## src/rtl/captura_operandos.sv

```systemverilog
// captura_operandos: captures a 4-bit operand pair and a carry-in for an adder.
// Operands are entered one at a time with a bouncing, active-low pushbutton.
// Optional build macro CAPTURA_DEBOUNCE_EN compiles in the key debounce filter;
// without it the synchronized key level is used directly.
module captura_operandos #(
    parameter int unsigned DEBOUNCE_CICLOS = 1000000
) (
    input  logic        CLOCK_50,
    input  logic        RESET,
    input  logic [17:0] SW,
    input  logic        KEY_ENTRA,
    output logic [3:0]  A,
    output logic [3:0]  B,
    output logic        TE0,
    output logic        VALIDO,
    output logic        NOVO,
    output logic [2:0]  LEDG
);

    typedef enum logic [1:0] {
        ESPERA_A  = 2'd0,
        ESPERA_B  = 2'd1,
        RESULTADO = 2'd2
    } estado_t;

    localparam logic [2:0] LED_ESPERA_A  = 3'b001;
    localparam logic [2:0] LED_ESPERA_B  = 3'b010;
    localparam logic [2:0] LED_RESULTADO = 3'b100;

    logic    key_meta;
    logic    key_sync;
    logic    key_filt;
    logic    key_filt_q;
    logic    pulso_entra;
    estado_t estado;

    // Two-flop synchronizer for the asynchronous pushbutton; resets to released.
    always_ff @(posedge CLOCK_50) begin
        // NOTE: sequential state uses non-blocking assignments so every flop
        // samples pre-edge values, which is what makes the two-stage chain a chain.
        if (RESET) begin
            key_meta <= 1'b1;
            key_sync <= 1'b1;
        end else begin
            key_meta <= KEY_ENTRA;
            key_sync <= key_meta;
        end
    end

`ifdef CAPTURA_DEBOUNCE_EN
    localparam int unsigned          CNT_W      = $clog2(DEBOUNCE_CICLOS + 1);
    localparam logic [CNT_W-1:0]     CNT_ULTIMO = CNT_W'(DEBOUNCE_CICLOS - 1);
    localparam logic [CNT_W-1:0]     CNT_SAT    = CNT_W'(DEBOUNCE_CICLOS);

    logic [CNT_W-1:0] cnt_estavel;

    // Debounce: accept a new level only after it has differed from the filtered
    // level for DEBOUNCE_CICLOS consecutive cycles; any agreement restarts the count.
    always_ff @(posedge CLOCK_50) begin
        if (RESET) begin
            key_filt    <= 1'b1;
            cnt_estavel <= '0;
        end else if (key_sync == key_filt) begin
            cnt_estavel <= '0;
        end else if (cnt_estavel == CNT_ULTIMO) begin
            key_filt    <= key_sync;
            cnt_estavel <= '0;
        end else if (cnt_estavel != CNT_SAT) begin
            cnt_estavel <= cnt_estavel + 1'b1;
        end
    end
`else
    // Without the filter the synchronized level is taken as the clean level.
    assign key_filt = key_sync;
`endif

    // Registered press detector: one pulse the cycle after a 1->0 filtered edge.
    always_ff @(posedge CLOCK_50) begin
        if (RESET) begin
            key_filt_q  <= 1'b1;
            pulso_entra <= 1'b0;
        end else begin
            key_filt_q  <= key_filt;
            pulso_entra <= key_filt_q & ~key_filt;
        end
    end

    // Operand capture FSM with registered outputs; reset overrides a same-cycle press.
    always_ff @(posedge CLOCK_50) begin
        if (RESET) begin
            // NOTE: every output register is reset here so the adder never sees
            // stale operands flagged as valid after a reset.
            estado <= ESPERA_A;
            A      <= '0;
            B      <= '0;
            TE0    <= 1'b0;
            VALIDO <= 1'b0;
            NOVO   <= 1'b0;
            LEDG   <= LED_ESPERA_A;
        end else begin
            NOVO <= 1'b0;
            if (pulso_entra) begin
                case (estado)
                    ESPERA_A: begin
                        A      <= SW[17:14];
                        estado <= ESPERA_B;
                        LEDG   <= LED_ESPERA_B;
                        VALIDO <= 1'b0;
                    end
                    ESPERA_B: begin
                        B      <= SW[3:0];
                        TE0    <= SW[10];
                        estado <= RESULTADO;
                        LEDG   <= LED_RESULTADO;
                        VALIDO <= 1'b1;
                        NOVO   <= 1'b1;
                    end
                    RESULTADO: begin
                        estado <= ESPERA_A;
                        LEDG   <= LED_ESPERA_A;
                        VALIDO <= 1'b0;
                    end
                    default: begin
                        estado <= ESPERA_A;
                        LEDG   <= LED_ESPERA_A;
                        VALIDO <= 1'b0;
                    end
                endcase
            end
        end
    end

endmodule
```

## config.mk

```make
export PLATFORM = ihp-sg13g2
export DESIGN_NAME = captura_operandos
export DESIGN_NICKNAME = d
export VERILOG_FILES = /design/src/rtl/captura_operandos.sv
export SDC_FILE = /design/constraint.sdc
export NUM_CORES = 1
export LEC_CHECK = 0
export ABC_AREA = 1
export BUFFER_PORTS_ARGS = -buffer_cell sg13g2_buf_2
export CAP_MARGIN = 25
export CORE_AREA = 20 20 83 86
export DETAILED_ROUTE_END_ITERATION = 12
export DIE_AREA = 0 0 103 106
export PLACE_DENSITY_LB_ADDON = 0.12
export SLEW_MARGIN = 0
export SYNTH_ARGS = -nofsm -noshare
export SYNTH_HDL_FRONTEND = slang
export SYNTH_SLANG_ARGS = --single-unit
```

## constraint.sdc

```tcl
create_clock -name CLOCK_50 -period 0.8 [get_ports CLOCK_50]
set_input_delay 0.12 -clock CLOCK_50 [delete_from_list [all_inputs] [get_ports CLOCK_50]]
set_output_delay 0.12 -clock CLOCK_50 [all_outputs]
set_load 0.005 [all_outputs]
```

==> results of run 1 <==
layout make-up:
class,count,area share
Tie cell,17,0.0664
Clock inverter,3,0.00879
Multi-Input combinational cell,51,0.233
Inverter,18,0.0596
Clock buffer,5,0.0244
Timing Repair Buffer,33,0.156
Sequential cell,17,0.451
through the flow:
step | worst slack, ns | hold WS, ns | total power (uW) | TNS (ns)
final | 0.0699 | 0.0615 | 1550 | 0
after global routing | -0.00202 | 0.0351 | 1620 | -0.00343
after CTS | 0.0319 | 0.0491 | 1560 | 0
after detailed placement | 0.0448 | 0.257 | 1240 | 0
after global placement | 0.0534 | 0.251 | 1240 | 0
after floorplan | 0.0647 | 0.173 | 1210 | 0
metal layers:
| layer | wire length, um | vias up | global-route usage |
|---|---|---|---|
| Metal5 | 0 | - | 0 |
| Metal1 | - | 373 | - |
| Metal2 | 1380 | 223 | 0.0915 |
| Metal4 | 23 | 0 | 0 |
| Metal3 | 1060 | 4 | 0.0563 |
cell usage after synthesis, drive strengths merged:
cell and count:
a21oi 2, buf 4, dfrbpq 17, inv 18, nand2 18, nand2b 3
nand3 5, nand4 5, nor2 11, nor2b 6, o21ai 1, tiehi 1
where the power goes:
group          internal (uW)  switching, uW
clock network            135            192
logic                   34.4           38.9
registers               1140           6.71
logic make-up (layout without fill, tap and decap cells):
family / after synthesis / after routing / share of synthesized area
buffers and inverters: 22 / 59 / 0.112
other: 1 / 17 / 0.00509
and+or+nand+nor: 48 / 48 / 0.280
DFF: 17 / 17 / 0.584
AOI/OAI and AO/OA: 3 / 3 / 0.0191
flip-flops by register name (all words and copies together) (netlist names):
register	cells
A	4
B	4
LEDG	2
NOVO	1
TE0	1
VALIDO	1
key_filt	1
key_filt_q	1
key_meta	1
pulso_entra	1
worst max path at each step:
stage,from,end,slack (ns),cells past startpoint
6_report,pulso_entra,B[2],0.07,3
4_1_cts,LEDG[1],TE0,0.03,5
2_1_floorplan,LEDG[1],B[0],0.06,5
3_3_place_gp,LEDG[1],TE0,0.05,5
5_1_grt,VALIDO,A[3],-0.002,6
3_5_place_dp,LEDG[1],TE0,0.04,5
placed cells by master, fill, tap and decap left out:
cell,instances
nand3_1,5
inv_1,20
dfrbpq_2,3
nand4_1,5
dfrbpq_1,14
nor2b_2,2
nand2b_1,3
nand2_1,16
buf_2,33
nand2_2,2
nor2b_1,4
tiehi,17
nor2_1,11
a21oi_1,2
o21ai_1,1
buf_1,5
inv_8,1
what timing repair did:
item,in CTS,in global routing
gates resized for setup,1,5
setup buffers,0,1
endpoints found under the hold margin,0,0
setup endpoints to repair,2,10
==> summary.md, run 1 <==
| Metric | Value |
|---|---|
| Slowest CP cell | dfrbpq_2 |
| Die area | 0.0109 sq mm |
| Post-Syn Area | roughly 0.0014 sq mm |
| Worst clock skew | roughly 0.0037 ns |
| Required @ worst endpoint | a little under 0.9 ns |
| CP Class | reg2reg |
| Post-synth top area cell | dfrbpq_1 |
| Drt drc | 0 |
| Pwr Density | 835 mW/mm^2 |
| CTS Buffer Depth | 2 |
| CP delay by family, top | simple AND/OR/NAND/NOR gates |
| Max Cap Viol | 0 |
| I/O pin total | 35 |
| H-tree Lvls | 2 |
| Buf+Inv Stages, Crit Path | 1 |
| Yosys cell types | 16 |
| DP Wirelength | approximately 2000 um |
| Hold Path End | VALIDO |
| Largest net degree at the start of global routing | 9 |
| Worst Max-Slew Pin Slew | between 0.15 and 0.2 ns |
| Setup violations, final | 0 |
| Non-filler cells, final | about 140 |
| GRT Util Overall | 0.0356 |
| Cell area after layout | around 0.0019 sq mm |
| P_leak | around 0.12 uW |
| Antenna Cells | 0 |
| Synthesized netlist cell count | between 90 and 100 |
| Max-fanout violation count | 0 |
| Share of the synthesized area in the top cell type | 0.584 |
| Vias | 600 |
| Final Hold Viols | 0 |
| Final nets | about 160 |
| Die Y | 106 um |
| First DRT Iteration DRCs | 15 |
| CTS Hold Buffers Added | 0 |
| RR Endpoint | B[2] |
| Placed cells | around 140 |
| Row count | 16 |
| Initial Util | 0.378 |
| Clock transition at path regs | ~0.06 ns |
| Die X-Extent | 103 um |
| Router iterations before antenna repair | 2 |
| Final wirelength | roughly 2500 um |
| Final Util | 0.492 |
| Initial antenna violation count | 0 |
| Final Cycle Share | 0.913 |
| CP Launch Type | register |
| Seq/Total Area, Yosys | 0.584 |
| Routed len/inst | 17.0 um |
| R2R Setup Slk | about 0.07 ns |
| RR Startpoint | pulso_entra |
| Max FO, Critical Path | 8 |
| WP data arrival | approximately 0.81 ns |
| Vias in the first global route | 684 |
| Worst vdd ir | 12.5 mV |
| CTS Buf Count | 5 |
| CTS tree | done |
| Min-Delay Path Class | in2reg |
| Final Max Slew Viols | 0 |
| GRT overflow | 0 |
| Outcome | finished, final reports clean |
| Syn avg cell area | 15.7 sq um |
| Hold path depth | 2 |
| #FFs+latches synth | 17 |
| Filler cells | 250 |
| YS warnings | 1 |
| Tmin final | 0.730 ns |
| Skew-Pair Late Insertion Delay | between 0.15 and 0.2 ns |
| Reg2reg path depth | 3 |
| Root Driver | buf_2 |
| Synth-to-Final Area Change | 30.3% |
| Rel. slew slack | 0.931 |
| Worst Min Path Start | RESET |
| CP endpoint kind | register |
| Clock sinks | 17 |
| Multi-input logic area | roughly 430 sq um |
| Fmax | 1370 MHz |
| Top post-synthesis cells by area | dfrbpq_1 58%, nand2_1 9.2%, inv_1 6.5%, nor2_1 5.6%, nand4_1 3.8% |
| GP Congestion | ~0.50 |
| First-pass GRT wire length | 3970 um |
| Tapcell Cnt | 0 |
| RSZ-0062 raised after global routing | yes |
| Area after DPL | between 0.0015 and 0.002 sq mm |
| Sequential cell area | approximately 840 sq um |
| Vias per cell | ~4.2 |
| Core Region | between 0.003 and 0.004 sq mm |
| Antenna viol nets, final | 0 |
| IO Port Bufs | 25 |
| Share of post-route cells with drive strength above 1 | 0.285 |
| CP max stage delay | approximately 0.22 ns |
| Worst-path cell chain | buf_1 > nand4_1 > nor2b_1 |
No activity file was read; power rests on OpenSTA's default activity.
==> run 2, diff against run 1 <==
==> constraint.sdc (replaced) <==
create_clock -name CLOCK_50 -period 0.8 [get_ports CLOCK_50]
set_input_delay 0.16 -clock CLOCK_50 [delete_from_list [all_inputs] [get_ports CLOCK_50]]
set_output_delay 0.16 -clock CLOCK_50 [all_outputs]
set_load 0.005 [all_outputs]
==> summary.md, run 2 (synthesis results as in run 1) <==
| Metric | Value |
|---|---|
| Min-Delay Path Class | in2reg (unchanged) |
| Multi-input logic area | 441 sq um (was 434 sq um) |
| Clock sinks | 17 (unchanged) |
| Sequential cell area | 838 sq um (unchanged) |
| Worst vdd ir | 12.5 mV (about the same) |
| Final nets | 168 (was 164) |
| Final Cycle Share | 0.945 (was 0.913) |
| Row count | 16 (unchanged) |
| Rel. slew slack | 0.936 (was 0.931) |
| Routed len/inst | 16.8 um (was 17.0 um) |
| P_leak | 0.121 uW (was 0.123 uW) |
| Filler cells | 249 (was 250) |
| GRT Util Overall | 0.0356 (unchanged) |
| Setup TNS | 0 ns (unchanged) |
| WP data arrival | 0.60 ns (was 0.81 ns) |
| CP Launch Type | register (unchanged) |
| RSZ-0062 raised after global routing | yes (unchanged) |
| CP endpoint kind | output pin (was register) |
| Share of post-route cells with drive strength above 1 | 0.291 (was 0.285) |
| Commonest non-fill, non-tap cell in the layout | buf_2 (unchanged) |
| Final Util | 0.506 (was 0.492) |
| First DRT Iteration DRCs | 26 (was 15) |
| Worst Max-Slew Pin Slew | 0.160 ns (was 0.173 ns) |
| Cell area after layout | 0.00191 sq mm (was 0.00186 sq mm) |
| CTS tree | done (unchanged) |
| Final Hold Viols | 0 (unchanged) |
| Metal3 Use GR | 0.0563 (unchanged) |
| IO Port Bufs | 25 (unchanged) |
| H-tree Lvls | 2 (unchanged) |
| GP Congestion | 0.502 (unchanged) |
| Core Region | 0.00377 sq mm (unchanged) |
| Non-filler cells, final | 148 (was 144) |
| Tmin final | 0.756 ns (was 0.730 ns) |
| Drt drc | 0 (unchanged) |
| Die X-Extent | 103 um (unchanged) |
| Final wirelength | 2490 um (was 2460 um) |
| Die Y | 106 um (unchanged) |
| Vias in the first global route | 684 (unchanged) |
| Die area | 0.0109 sq mm (unchanged) |
| GRT overflow | 0 (unchanged) |
| Initial Util | 0.378 (unchanged) |
| Metal4 GRT Util | 0 (unchanged) |
| CTS Buf Count | 5 (unchanged) |
| Max Cap Viol | 0 (unchanged) |
| CTS Buffer Depth | 2 (unchanged) |
| Initial antenna violation count | 0 (unchanged) |
| Antenna viol nets, final | 0 (unchanged) |
| Tapcell Cnt | 0 (unchanged) |
| Required @ worst endpoint | 0.64 ns (was 0.88 ns) |
| Synth-to-Final Area Change | 33.8% (was 30.3%) |
| Antenna Cells | 0 (unchanged) |
| Worst clock skew | 0.00363 ns (was 0.00373 ns) |
| Vias per cell | 4.20 (was 4.17) |
| First-pass GRT wire length | 3970 um (unchanged) |
| Placed cells | 135 (unchanged) |
| Gr busiest metal | Metal2 (unchanged) |
| CP Class | reg2out (was reg2reg) |
| Router iterations before antenna repair | 2 (unchanged) |
| I/O pin total | 35 (unchanged) |
| Area after DPL | 0.00177 sq mm (unchanged) |
| Outcome | finished, final reports clean (unchanged) |
| Worst Min Path Start | RESET (unchanged) |
| CTS Hold Buffers Added | 0 (unchanged) |
| Max-fanout violation count | 0 (unchanged) |
| Worst setup path startpoint | VALIDO (was pulso_entra) |
| DP Wirelength | 1970 um (unchanged) |
| Max FO, Critical Path | 3 (was 8) |
| RR Startpoint | pulso_entra (unchanged) |
| Largest net degree at the start of global routing | 9 (unchanged) |
| Most frequent cells in the layout | 32 x buf_2, 20 x inv_1, 17 x tiehi, 15 x nand2_1, 14 x dfrbpq_1 (was 33 x buf_2, 20 x inv_1, 17 x tiehi, 16 x nand2_1, 14 x dfrbpq_1) |
| Vias | 622 (was 600) |
| Setup violations, final | 0 (unchanged) |
| Root Driver | buf_2 (unchanged) |
| Global Route Metal2 Usage | 0.0915 (unchanged) |
| Clock transition at path regs | 0.06 ns (about the same) |
| Final Max Slew Viols | 0 (unchanged) |
| Pwr Density | 815 mW/mm^2 (was 835 mW/mm^2) |
| Skew-Pair Late Insertion Delay | 0.19 ns (about the same) |
| Fmax | 1320 MHz (was 1370 MHz) |
| Biggest regs | A x4, B x4, LEDG x2 (unchanged) |
==> run 2: cell count changes in the layout (fill, tap and decap cells not counted), sizes merged <==
| cell | previous run | this run |
|---|---|---|
| buf | 38 | 42 |
==> run 2: worst max-delay path, cell delays in order, from the launching register on <==
cell	delay [ns]
dfrbpq_2	0.24
buf_8	0.09
buf_2	0.07
==> run 2: report_power, final <==
part / internal, uW / switching (uW)
clock network: 135 / 192
logic: 36.4 / 40.7
registers: 1140 / 6.12
total: 1320 / 239
==> run 2: routing by layer <==
metal,vias up,wire length [um],share of wire
Metal2,237,1400,0.56
Metal3,2,1070,0.43
Metal5,-,0,0
Metal4,0,21,0.0084
Metal1,383,-,-
==> run 2: final cells by class <==
class | count | area share
clock inverters | 3 | 0.00856
flip-flops and latches | 17 | 0.439
tie cells | 17 | 0.0646
repair buffers | 37 | 0.175
clock buffers | 5 | 0.0238
multi-input cells | 51 | 0.231
inverters | 18 | 0.0580
==> run 2: path summary, 6_finish.rpt <==
check	endpoint	slack (ns)	depth (start not counted)
min	VALIDO	0.10	2
max reg2reg	B[2]	0.05	3
min reg2reg	pulso_entra	0.27	1
max	LEDG[2]	0.04	2
==> run 2: through the flow <==
stage / hold WS (ns) / total power (uW) / worst slack [ns]
2_1_floorplan: 0.213 / 1210 / 0.0647
3_3_place_gp: 0.251 / 1240 / 0.0534
3_5_place_dp: 0.257 / 1240 / 0.0448
4_1_cts: 0.0891 / 1560 / 0.00222
5_1_grt: 0.0751 / 1620 / -0.0142
6_report: 0.102 / 1550 / 0.0438
==> run 2: timing repair <==
action,4_1_cts,5_1_grt
setup endpoints to repair,2,10
gates resized for setup,1,8
setup buffers,0,5
==> run 3, diff against run 2 <==
--- a/config.mk
+++ b/config.mk
@@ -8,9 +8,9 @@
 export ABC_AREA = 1
 export BUFFER_PORTS_ARGS = -buffer_cell sg13g2_buf_2
 export CAP_MARGIN = 25
-export CORE_AREA = 20 20 83 86
+export CORE_AREA = 18 18 81 84
 export DETAILED_ROUTE_END_ITERATION = 12
-export DIE_AREA = 0 0 103 106
+export DIE_AREA = 0 0 99 102
 export PLACE_DENSITY_LB_ADDON = 0.12
 export SLEW_MARGIN = 0
 export SYNTH_ARGS = -nofsm -noshare
==> constraint.sdc (replaced) <==
create_clock -name CLOCK_50 -period 0.9 [get_ports CLOCK_50]
set_input_delay 0.18 -clock CLOCK_50 [delete_from_list [all_inputs] [get_ports CLOCK_50]]
set_output_delay 0.18 -clock CLOCK_50 [all_outputs]
set_load 0.005 [all_outputs]
==> summary.md, run 3 (synthesis results as in run 1) <==
| Metric | Value |
|---|---|
| Outcome | finished, final reports clean (unchanged) |
| Pwr Density | 745 mW/mm^2 (was 815 mW/mm^2) |
| I/O pin total | 35 (unchanged) |
| IO Port Bufs | 25 (unchanged) |
| Row count | 17 (was 16) |
| Final Hold Viols | 0 (unchanged) |
| CP max stage delay | 0.28 ns (was 0.24 ns) |
| Tapcell Cnt | 0 (unchanged) |
| First-pass GRT wire length | 3870 um (was 3970 um) |
| Slowest CP cell | dfrbpq_1 (was dfrbpq_2) |
| Synth-to-Final Area Change | 30.2% (was 33.8%) |
| Worst setup path startpoint | LEDG[1] (was VALIDO) |
| Final Cycle Share | 0.896 |
| Final Max Slew Viols | 0 (unchanged) |
| Required @ worst endpoint | 0.97 ns (was 0.64 ns) |
| Most used cell, CP | nand2_1 |
| Setup TNS | 0 ns (unchanged) |
| Rel. slew slack | 0.930 (was 0.936) |
| DP Wirelength | 1950 um (was 1970 um) |
| Initial antenna violation count | 0 (unchanged) |
| GRT overflow | 0 (unchanged) |
| Clock sinks | 17 (unchanged) |
| R2R Setup Slk | 0.09 ns (was 0.05 ns) |
| CP endpoint kind | register (was output pin) |
| Commonest non-fill, non-tap cell in the layout | buf_2 (unchanged) |
| Vias | 614 (was 622) |
| Worst Max-Slew Pin Slew | 0.175 ns (was 0.160 ns) |
| Final wirelength | 2410 um (was 2490 um) |
| Antenna Cells | 0 (unchanged) |
| RR Startpoint | LEDG[1] (was pulso_entra) |
| Max-fanout violation count | 0 (unchanged) |
| Clock transition at path regs | 0.05 ns (was 0.06 ns) |
| CP Launch Type | register (unchanged) |
| RR Endpoint | B[2] (unchanged) |
| Final nets | 163 (was 168) |
| Setup bufs post-CTS | 0 (unchanged) |
| Max FO, Critical Path | 8 (was 3) |
| Largest net degree at the start of global routing | 9 (unchanged) |
| Skew-Pair Late Insertion Delay | 0.19 ns (about the same) |
| Setup violations, final | 0 (unchanged) |
| Min-Delay Path Class | in2reg (unchanged) |
| Max Cap Viol | 0 (unchanged) |
| CTS tree | done (unchanged) |
| Hold WS | 0.122 ns (was 0.102 ns) |
| Vias per cell | 4.29 (was 4.20) |
| Share of post-route cells with drive strength above 1 | 0.259 (was 0.291) |
| Die X-Extent | 99 um (was 103 um) |
| WP data arrival | 0.87 ns (was 0.60 ns) |
| First DRT Iteration DRCs | 20 (was 26) |
| Router iterations before antenna repair | 4 (was 2) |
| Worst-path cell chain | nand3_1 > buf_1 > nand2_1 > nand2_1 > nor2b_1 (was buf_8 > buf_2) |
| Die Y | 102 um (was 106 um) |
| CTS Buffer Depth | 2 (unchanged) |
| Core Region | 0.00401 sq mm (was 0.00377 sq mm) |
| GP Congestion | 0.489 (was 0.502) |
| Tmin final | 0.807 ns |
| P_leak | 0.137 uW (was 0.121 uW) |
| Cell area after layout | 0.00186 sq mm (was 0.00191 sq mm) |
| Worst vdd ir | 2.85 mV (was 12.5 mV) |
| H-tree Lvls | 2 (unchanged) |
| Area after DPL | 0.00179 sq mm (was 0.00177 sq mm) |
| Drt drc | 0 (unchanged) |
| CP Capture Point | B[2] (was LEDG[2]) |
| CTS Buf Count | 5 (unchanged) |
| RSZ-0062 raised after global routing | no (was yes) |
| Most frequent cells in the layout | 31 x buf_2, 20 x inv_1, 18 x nand2_1, 17 x tiehi, 16 x dfrbpq_1 (was 32 x buf_2, 20 x inv_1, 17 x tiehi, 15 x nand2_1, 14 x dfrbpq_1) |
| Die area | 0.0101 sq mm (was 0.0109 sq mm) |
| Routed len/inst | 16.8 um (about the same) |
| Fmax | ~1200 MHz |
| GRT Util Overall | 0.0372 (was 0.0356) |
| Reg2reg path depth | 5 (was 3) |
| Antenna viol nets, final | 0 (unchanged) |
| Initial Util | 0.356 (was 0.378) |
| Root Driver | buf_2 (unchanged) |
| CP Class | reg2reg (was reg2out) |
| Vias in the first global route | 663 (was 684) |
| Biggest regs | A x4, B x4, LEDG x2 (unchanged) |
| Post-route total power | 1380 uW (was 1550 uW) |
| Worst clock skew | 0.00784 ns (was 0.00363 ns) |
-- run 3: cell types whose count changed in the layout (fill, tap and decap cells not counted), sizes merged --
cell / previous run / this run
buf: 42 / 37
-- run 3: power by group --
group	total (uW)	switching, uW	internal, uW
Sequential	1020	5.52	1020
Clock	294	174	120
Combinational	67.3	34.8	32.4
-- run 3: what timing repair did --
| action | 4_1_cts | 5_1_grt |
|---|---|---|
| endpoints found under the setup margin | 0 | 5 |
| gates resized for setup | 0 | 2 |
| hold buffers | 0 | 0 |
-- run 3: how the worst min path moves through the flow --
stage,start,end,slack [ns],depth (start not counted)
final,RESET,VALIDO,0.12,2
after CTS,RESET,VALIDO,0.11,2
after detailed placement,key_filt_q,pulso_entra,0.26,1
after floorplan,RESET,LEDG[1],0.23,1
after global placement,key_filt_q,pulso_entra,0.25,1
after global routing,RESET,VALIDO,0.1,2
-- run 3: final cells by class --
cell class	count	area [sq um]
Fill cell	272	2150
Clock inverter	3	16.3
Multi-Input combinational cell	51	430
Tie cell	17	123
Timing Repair Buffer	32	296
Clock buffer	5	45.4
Inverter	18	111
Sequential cell	17	835
-- run 3: worst max-delay path, delay by kind of cell (launching register included) --
kind          cells  cell delay [ns]
flops             1             0.28
simple gates      4             0.27
buf+inv           1             0.14
-- run 3: layer usage --
metal   track usage  part of all wire  wire length, um
Metal5            0                 0                0
Metal4            0            0.0046               11
Metal3       0.0587              0.42             1010
Metal2       0.0936              0.57             1380
-- run 3: stage by stage --
step / std cells / worst slack, ns / utilization
2_1_floorplan: 107 / 0.165 / -
4_1_cts: 143 / 0.0346 / 0.462
3_3_place_gp: 135 / 0.0936 / 0.446
3_5_place_dp: 135 / 0.0775 / 0.446
5_1_grt: 143 / 0.0157 / 0.463
6_report: 143 / 0.0935 / 0.463
